[src/rtl/fetch_unit_rv32.sv]
// fetch_unit_rv32: RV32I instruction fetch stage.
// Owns the PC and drives it to the instruction cache. Each word the cache returns is
// stored with its PC in a prefetch FIFO. Decode reads the FIFO head through a
// valid/ready handshake. A redirect from execute flushes the FIFO and reloads the PC.
// Optional feature macro: FETCH_MISALIGN_TRAP_EN. When it is defined, a misaligned
// redirect target parks the unit in TRAP. When it is not defined, the target is
// word-aligned on load.
module fetch_unit_rv32 #(
    parameter logic [31:0] RESET_PC   = 32'h0000_0000,
    parameter int unsigned FIFO_DEPTH = 4
) (
    input  logic        iCLK,
    input  logic        iRST,
    output logic [31:0] oPCADDR,
    input  logic [31:0] iPCDATA,
    input  logic        iStallI,
    input  logic        iRedirect,
    input  logic [31:0] iRedirectPC,
    output logic        oInstrValid,
    input  logic        iDecReady,
    output logic [31:0] oInstr,
    output logic [31:0] oInstrPC,
    output logic        oMisalign
);
    localparam int unsigned      PTR_W   = $clog2(FIFO_DEPTH);
    localparam int unsigned      CNT_W   = PTR_W + 1;
    localparam logic [CNT_W-1:0] DEPTH_C = CNT_W'(FIFO_DEPTH);

    typedef enum logic [1:0] {
        ST_BOOT  = 2'b00,
        ST_FETCH = 2'b01,
        ST_TRAP  = 2'b10
    } state_e;

    state_e           state_q, state_d;
    logic [31:0]      pc_q, pc_d;
    logic [PTR_W-1:0] wr_ptr_q, rd_ptr_q;
    logic [CNT_W-1:0] count_q;
    logic [31:0]      instr_mem_q [FIFO_DEPTH];
    logic [31:0]      pc_mem_q    [FIFO_DEPTH];

    logic        fifo_full_s, fifo_empty_s;
    logic        flush_s, push_s, pop_s, valid_s;
    logic [31:0] redirect_pc_s;

    assign fifo_full_s  = (count_q == DEPTH_C);
    assign fifo_empty_s = (count_q == {CNT_W{1'b0}});

`ifdef FETCH_MISALIGN_TRAP_EN
    logic target_misaligned_s;
    assign target_misaligned_s = (iRedirectPC[1:0] != 2'b00);
    assign redirect_pc_s       = iRedirectPC;
`else
    assign redirect_pc_s       = iRedirectPC & 32'hFFFF_FFFC;
`endif

    // State register: BOOT after reset, then FETCH (or TRAP).
    always_ff @(posedge iCLK or negedge iRST) begin
        if (!iRST) begin
            state_q <= ST_BOOT;
        end else begin
            state_q <= state_d;
        end
    end

    // Next state: BOOT always lasts one cycle; only a redirect can change FETCH/TRAP.
    always_comb begin
        state_d = state_q;
        case (state_q)
            ST_BOOT: state_d = ST_FETCH;
            ST_FETCH, ST_TRAP: begin
                if (iRedirect) begin
`ifdef FETCH_MISALIGN_TRAP_EN
                    if (target_misaligned_s) begin
                        state_d = ST_TRAP;
                    end else begin
                        state_d = ST_FETCH;
                    end
`else
                    state_d = ST_FETCH;
`endif
                end else begin
                    state_d = state_q;
                end
            end
            default: state_d = ST_BOOT;
        endcase
    end

    // Outputs and FIFO controls per state. A redirect wins over both push and pop.
    // Full blocks push regardless of pop, so iDecReady never reaches the cache side.
    always_comb begin
        flush_s   = 1'b0;
        push_s    = 1'b0;
        pop_s     = 1'b0;
        valid_s   = 1'b0;
        oMisalign = 1'b0;
        case (state_q)
            ST_BOOT: begin
                flush_s = 1'b0;
            end
            ST_FETCH: begin
                flush_s = iRedirect;
                push_s  = ~iRedirect & ~iStallI & ~fifo_full_s;
                pop_s   = ~iRedirect & ~fifo_empty_s & iDecReady;
                valid_s = ~fifo_empty_s;
            end
            ST_TRAP: begin
                flush_s = iRedirect;
`ifdef FETCH_MISALIGN_TRAP_EN
                oMisalign = 1'b1;
`else
                oMisalign = 1'b0;
`endif
            end
            default: begin
                flush_s = 1'b0;
            end
        endcase

        if (flush_s) begin
            pc_d = redirect_pc_s;
        end else if (push_s) begin
            pc_d = pc_q + 32'd4;
        end else begin
            pc_d = pc_q;
        end
    end

    // PC and prefetch FIFO storage, pointers and occupancy.
    always_ff @(posedge iCLK or negedge iRST) begin
        if (!iRST) begin
            pc_q     <= RESET_PC;
            wr_ptr_q <= {PTR_W{1'b0}};
            rd_ptr_q <= {PTR_W{1'b0}};
            count_q  <= {CNT_W{1'b0}};
            for (int i = 0; i < int'(FIFO_DEPTH); i++) begin
                instr_mem_q[i] <= 32'h0000_0000;
                pc_mem_q[i]    <= 32'h0000_0000;
            end
        end else begin
            pc_q <= pc_d;
            if (flush_s) begin
                wr_ptr_q <= {PTR_W{1'b0}};
                rd_ptr_q <= {PTR_W{1'b0}};
                count_q  <= {CNT_W{1'b0}};
            end else begin
                if (push_s) begin
                    instr_mem_q[wr_ptr_q] <= iPCDATA;
                    pc_mem_q[wr_ptr_q]    <= pc_q;
                    wr_ptr_q              <= wr_ptr_q + PTR_W'(1);
                end
                if (pop_s) begin
                    rd_ptr_q <= rd_ptr_q + PTR_W'(1);
                end
                case ({push_s, pop_s})
                    2'b10:   count_q <= count_q + CNT_W'(1);
                    2'b01:   count_q <= count_q - CNT_W'(1);
                    default: count_q <= count_q;
                endcase
            end
        end
    end

    assign oPCADDR     = pc_q;
    assign oInstrValid = valid_s;
    assign oInstr      = instr_mem_q[rd_ptr_q];
    assign oInstrPC    = pc_mem_q[rd_ptr_q];
endmodule

[config.mk]
export PLATFORM = ihp-sg13g2
export DESIGN_NAME = fetch_unit_rv32
export DESIGN_NICKNAME = d
export VERILOG_FILES = /design/src/rtl/fetch_unit_rv32.sv
export SDC_FILE = /design/constraint.sdc
export NUM_CORES = 1
export LEC_CHECK = 0
export ABC_AREA = 1
export BUFFER_PORTS_ARGS = -buffer_cell sg13g2_buf_2
export CORE_ASPECT_RATIO = 0.6
export CORE_MARGIN = 18
export CORE_UTILIZATION = 52
export CTS_CLUSTER_SIZE = 6
export DETAILED_ROUTE_END_ITERATION = 8
export GPL_TIMING_DRIVEN = 0
export PLACE_DENSITY = 0.87
export SLEW_MARGIN = 20
export SYNTH_ARGS = -nofsm -noshare
export SYNTH_HDL_FRONTEND = slang
export SYNTH_SLANG_ARGS = --single-unit
[constraint.sdc]
create_clock -name iCLK -period 2.05 [get_ports iCLK]
set_input_delay 0.41 -clock iCLK [delete_from_list [all_inputs] [get_ports iCLK]]
set_output_delay 0.41 -clock iCLK [all_outputs]
set_load 0.02 [all_outputs]
==> flow_summary.json, run 1 <==
{
  "clk_latency_ns": 0.32,
  "wl_metal4_mm": 9.11,
  "die_h_um": 202,
  "worstPathArrival_ns": 2.74,
  "period_minus_slack_ns": 2.57,
  "via_per_inst": 7.34,
  "vias": 14100,
  "crit_type": "flop to flop",
  "worstPathRequired_ns": 2.22,
  "cap_violations": 0,
  "num_antenna_cells": 0,
  "min_path_type": "flop to flop",
  "p_total_uw": 20800,
  "rsz0062_at_grt": "true",
  "drive_above_1_share_pct": 16.0,
  "fin_ws_ns": -0.523,
  "grt_usage_pct": 14.5,
  "io_buffers": 159,
  "n_fill_cell": 1957,
  "slowest_stage": "dfrbpq_2",
  "synth_area_um2": 23800,
  "synth-seq-area-share_pct": 59.0,
  "cts_tree": "done",
  "ys_ff_latch": 286,
  "setup_tns_ns": -3.38,
  "max_stage_delay_ns": 0.19,
  "pre_cts_ws_ns": -1.01,
  "seqPwrFrac_pct": 51.6,
  "swShare_pct": 26.4,
  "start_util_pct": 53.1,
  "path_delay_family": "simple AND/OR/NAND/NOR gates",
  "power.static_leakage_uw": 1.20,
  "worst-path-max-fanout": 3,
  "post-synth-top-area-cell": "dfrbpq_1",
  "violations": "negative setup slack",
  "setup_viol": 12,
  "drv_slew": 0,
  "relSlewSlack_pct": 70.7,
  "cts_sinks": 286,
  "rows": 43,
  "post-route-drc-count": 0,
  "synth_top_area_share_pct": 59.0,
  "irDropWorstVdd_mv": 7.80,
  "drt_wl_total_mm": 73.3,
  "grt_pass1_wl_mm": 106,
  "final_nets": 1986,
  "wl_per_cell_um": 38.1,
  "fin_skew_ns": 0.0154,
  "die-area_um2": 62900,
  "max_freq_mhz": 389,
  "finalCritPeriodShare_pct": 125,
  "cp_common_cell": "nor3_2",
  "synthTopCellsByArea": "dfrbpq_1 (59%), nand2_1 (13%), o21ai_1 (9.9%), a21oi_1 (5.7%), a22oi_1 (3.9%)",
  "tightest_slew_ns": 0.734,
  "start_kind": "flop",
  "yosys_warnings": 1,
  "dr.pass1.iters": 5,
  "power_density_nw_per_um2": 702,
  "overflow": 0,
  "synth.avg_cell_area_um2": 16.1,
  "critPathBufInv": 5,
  "finalHoldViolCount": 0,
  "ioPinCount": 167,
  "fin_cells": 1925,
  "ys_types": 24,
  "chipWidth_um": 312,
  "htreeDepth": 3,
  "ant_nets": 0,
  "cts-root-buf": "buf_8",
  "drt_iter0_markers": 1732,
  "clock_path_buffers": 3,
  "grt_max_degree": 9,
  "drv_fanout": 0,
  "internal-power_uw": 15300,
  "status": "finished, violations left",
  "nWellTaps": 0,
  "gp_congestion": 0.508,
  "cts_made_buffers": 57,
  "wl_metal3_mm": 32.5,
  "pwr-share-clk_pct": 26.9,
  "syn2layout_area_growth_pct": 24.8,
  "core_um2": 44800,
  "crit_chain": "nand3_1, buf_4, nor3_2, nand4_1, buf_2, nor3_2, buf_2, nand4_1, nor3_2, nand4_1, buf_2, nor3_2, nand4_1, nor3_2, buf_1, nand2_2, nand2_2, nand3_1, a22oi_1",
  "antenna_found_initial": 0,
  "netSwitchingPower_uw": 5500,
  "first_global_vias": 13600,
  "wl_metal2_mm": 30.5,
  "synth_cells": 1479,
  "dp.cells": 1796,
  "hpwl_mm": 49.5,
  "power_frac_comb_pct": 21.6,
  "end_kind": "flop",
  "clkTransAtPathRegs_ns": 0.02
}
kinds of logic after synthesis:
family | count (synthesis) | synth area share (%)
compound gates | 500 | 19.9
buf+inv | 202 | 5.54
flops | 286 | 59.0
mux | 1 | 0.0764
other cells | 2 | 0.0611
simple gates | 488 | 15.5
worst register-to-register path: stages (launching register included):
cell      delay (ns)
dfrbpq_2        0.19
nand3_1         0.10
buf_4           0.11
nor3_2          0.08
nand4_1         0.13
buf_2           0.12
nor3_2          0.09
buf_2           0.12
nand4_1         0.19
nor3_2          0.16
nand4_1         0.13
buf_2           0.12
nor3_2          0.11
nand4_1         0.18
nor3_2          0.18
buf_1           0.13
nand2_2         0.07
nand2_2         0.05
nand3_1         0.08
a22oi_1         0.12
registers in the layout, summed over array words and instances, names as in the netlist:
register,flops
state_q,1
wr_ptr_q,2
pc_mem_q,120
oPCADDR,30
rd_ptr_q,2
count_q,3
instr_mem_q,128
cells in the final DEF (no fill, tap or decap), types with 18 or more instances in the layout:
cell and instances:
inv_1 79, buf_1 285, buf_16 48, buf_2 194, nor2_1 18, a22oi_1 85
a21oi_1 147, buf_8 19, dfrbpq_1 282, o21ai_1 260, nand2_1 405, nand3_1 24
final timing paths:
path | slack, ns | cells past startpoint | to | from
worst min register to register | 0.29 | 2 | instr_mem_q[93] | instr_mem_q[93]
worst max-delay path | -0.52 | 19 | oPCADDR[30] | oPCADDR[3]
min in group asynchronous | 0.71 | 3 | pc_mem_q[78] | iRST
max in group asynchronous | 0.36 | 7 | instr_mem_q[67] | iRST
worst max register to register | -0.52 | 19 | oPCADDR[30] | oPCADDR[3]
worst min-delay path | 0.29 | 2 | instr_mem_q[93] | instr_mem_q[93]
routing by layer:
| metal | global-route usage (%) | part of all wire (%) | vias to the layer above |
|---|---|---|---|
| Metal3 | 23.6 | 44 | 1300 |
| Metal5 | 0.346 | 1.7 | - |
| Metal4 | 1.87 | 12 | 116 |
| Metal2 | 33.1 | 42 | 6606 |
| Metal1 | - | - | 6100 |
metrics by stage:
step | hold WS, ns | cell area [µm²] | util (%)
after global routing | 0.271 | 29700 | 66.2
final | 0.287 | 29700 | 66.2
after global placement | 0.277 | 25200 | 56.4
after floorplan | 0.268 | 23800 | -
after detailed placement | 0.281 | 26400 | 58.9
after CTS | 0.270 | 29700 | 66.2
area by class of cell:
type / instances / area, µm² / share of cell area [%]
Inverter: 88 / 506 / 1.71
Timing Repair Buffer: 376 / 3270 / 11.0
Clock inverter: 1 / 7.26 / 0.0245
Sequential cell: 286 / 14000 / 47.3
Tie cell: 6 / 43.5 / 0.147
Clock buffer: 66 / 2450 / 8.28
Buffer: 113 / 856 / 2.89
Multi-Input combinational cell: 989 / 8500 / 28.7
cell usage after synthesis:
library cell and number:
nand2_1 414, dfrbpq_1 286, o21ai_1 260, a21oi_1 149
buf_1 112, inv_1 88, a22oi_1 85, nand3_1 24
nor2_1 24, nor3_1 7, a221oi_1 5, nand4_1 5
nor3_2 5, nand2b_1 4, nor4_1 2, a21o_1 1
and3_1 1, buf_2 1, buf_4 1, mux2_1 1
nand2_2 1, nor2b_1 1, tiehi 1, tielo 1
power groups by stage:
stage          registers, µW  clock network [µW]  logic (µW)
6_report               10700                5590        4490
5_1_grt                10800                5730        4870
4_1_cts                10700                5500        4330
3_5_place_dp           10700                   0        4110
3_3_place_gp           10700                   0        3800
2_1_floorplan          10600                   0        2300
what timing repair did:
action,4_1_cts,5_1_grt
gates resized for setup,59,47
setup buffers,83,29
hold buffers,0,0
endpoints found under the setup margin,78,211
pin swaps,19,26
Note: power is estimated with default switching activity, not from simulation.
==> run 2, diff against run 1 <==
BUFFER_PORTS_ARGS = not set   (was -buffer_cell sg13g2_buf_2)
CORE_UTILIZATION = 55   (was 52)
DONT_BUFFER_PORTS = 1   (was not set)
PLACE_DENSITY = not set   (was 0.87)
PLACE_DENSITY_LB_ADDON = 0.08   (was not set)
==> flow_summary.json, run 2 (synthesized netlist as in run 1, its figures left out) <==
{
  "critPathCapture": "oPCADDR[16]",
  "cts_made_buffers": 57,
  "clock_path_buffers": 3,
  "power_density_nw_per_um2": 714,
  "final_core_util_pct": 65.4,
  "finalHoldViolCount": 0,
  "drive_above_1_share_pct": 8.85,
  "setup_viol": 13,
  "cp_common_cell": "buf_1",
  "clkTransAtPathRegs_ns": 0.02,
  "fin_ws_ns": -0.460,
  "post-route-drc-count": 0,
  "layout_common_cells": "nand2_1 (407), dfrbpq_1 (282), o21ai_1 (260)",
  "max_stage_delay_ns": 0.24,
  "final_nets": 1766,
  "max_freq_mhz": 398,
  "pre_cts_ws_ns": -0.928,
  "cts_hold_buffers": 0,
  "cts_sinks": 286,
  "fin_cells": 1706,
  "min_path_type": "input port to flop",
  "irDropWorstVdd_mv": 25.4,
  "end_kind": "flop",
  "fin_skew_ns": 0.00823,
  "ioPinCount": 167,
  "slowest_stage": "dfrbpq_2",
  "start_kind": "flop",
  "worst-path-max-fanout": 4,
  "wl_per_cell_um": 36.5,
  "relSlewSlack_pct": 71.7,
  "chipWidth_um": 304,
  "first_global_vias": 12100,
  "overflow": 0,
  "tightest_slew_ns": 0.709,
  "cap_violations": 0,
  "globalRoutemetal2Util_pct": 26.9,
  "setup_tns_ns": -3.78,
  "finalCritPeriodShare_pct": 122,
  "start_util_pct": 55.9,
  "num_antenna_cells": 0,
  "startpoint": "oPCADDR[4]",
  "die-area_um2": 60000,
  "drt_iter0_markers": 596,
  "drv_fanout": 0,
  "status": "finished, violations left",
  "crit_type": "flop to flop",
  "dr.pass1.iters": 5,
  "reg2reg_to": "oPCADDR[16]",
  "hpwl_mm": 45.5,
  "ant_nets": 0,
  "rows": 42,
  "io_buffers": 0,
  "via_per_inst": 6.86,
  "worstPathRequired_ns": 2.24,
  "worstPathArrival_ns": 2.70,
  "period_minus_slack_ns": 2.51,
  "busiest_layer": "Metal2",
  "grt_pass1_wl_mm": 91.4,
  "violations": "negative setup slack",
  "die_h_um": 197,
  "grt_max_degree": 287,
  "rsz0062_at_grt": "true",
  "largest_register_ffs": 128,
  "power.static_leakage_uw": 1.10,
  "rr_startpoint": "oPCADDR[4]",
  "top_register": "instr_mem_q",
  "gp_congestion": 0.505,
  "dp.cells": 1587,
  "clk_latency_ns": 0.32,
  "nWellTaps": 0,
  "use_metal3_pct": 25.4,
  "vias": 11700,
  "drv_slew": 0,
  "rrSetupSlack_ns": -0.46,
  "core_um2": 42500,
  "n_fill_cell": 2102,
  "grt_usage_pct": 13.3,
  "grt_use_metal4_pct": 0.549,
  "antenna_found_initial": 0,
  "layout_commonest_cell": "nand2_1",
  "htreeDepth": 3,
  "fin_hold_ws_ns": 0.210,
  "cts_tree": "done",
  "reg2reg_depth": 25,
  "cts-root-buf": "buf_8",
  "syn2layout_area_growth_pct": 16.9,
  "drt_wl_total_mm": 62.3
}
[run 2: report_power, final]
group / internal (µW) / switching [µW]
Sequential: 10000 / 708
Clock: 3760 / 1820
Combinational: 1130 / 2400
[run 2: repair_timing]
| action | 4_1_cts | 5_1_grt |
|---|---|---|
| setup buffers | 47 | 30 |
| endpoints found under the setup margin | 94 | 198 |
| pin swaps | 18 | 23 |
| resized for setup | 62 | 52 |
[run 2: critical path, delay by kind of cell (launching register included)]
kind | cells | cell delay [ns]
flops | 1 | 0.24
compound gates | 1 | 0.09
simple gates | 8 | 0.96
buf+inv | 16 | 1.07
[run 2: cell type report]
type,instances,area (µm²),area share [%]
Multi-Input combinational cell,989,8480,30.5
Timing Repair Buffer,155,1410,5.06
Tie cell,6,43.5,0.157
Clock buffer,67,2460,8.86
Inverter,88,501,1.80
Sequential cell,286,14000,50.4
Buffer,114,871,3.13
Clock inverter,1,7.26,0.0261
[run 2: how the worst min path moves through the flow]
stage,cells after the start,endpoint,from,slack (ns)
global route,2,oPCADDR[2],iRedirectPC[2],0.17
global placement,2,pc_mem_q[119],pc_mem_q[119],0.28
floorplan,2,instr_mem_q[100],instr_mem_q[100],0.27
CTS,2,oPCADDR[12],iRedirectPC[12],0.18
finish,2,oPCADDR[2],iRedirectPC[2],0.21
detailed placement,2,pc_mem_q[59],pc_mem_q[59],0.28
[run 2: metal layers]
metal / vias up / wire length [µm]
Metal4: 34 / 2350
Metal1: 5651 / -
Metal3: 382 / 32600
Metal2: 5632 / 26700
Metal5: - / 693
[run 2: per-stage QoR]
stage	power (µW)	area (µm²)
6_report	19800	27800
5_1_grt	20500	27800
3_3_place_gp	13800	23800
3_5_place_dp	14100	24600
2_1_floorplan	12900	23800
4_1_cts	19700	27600
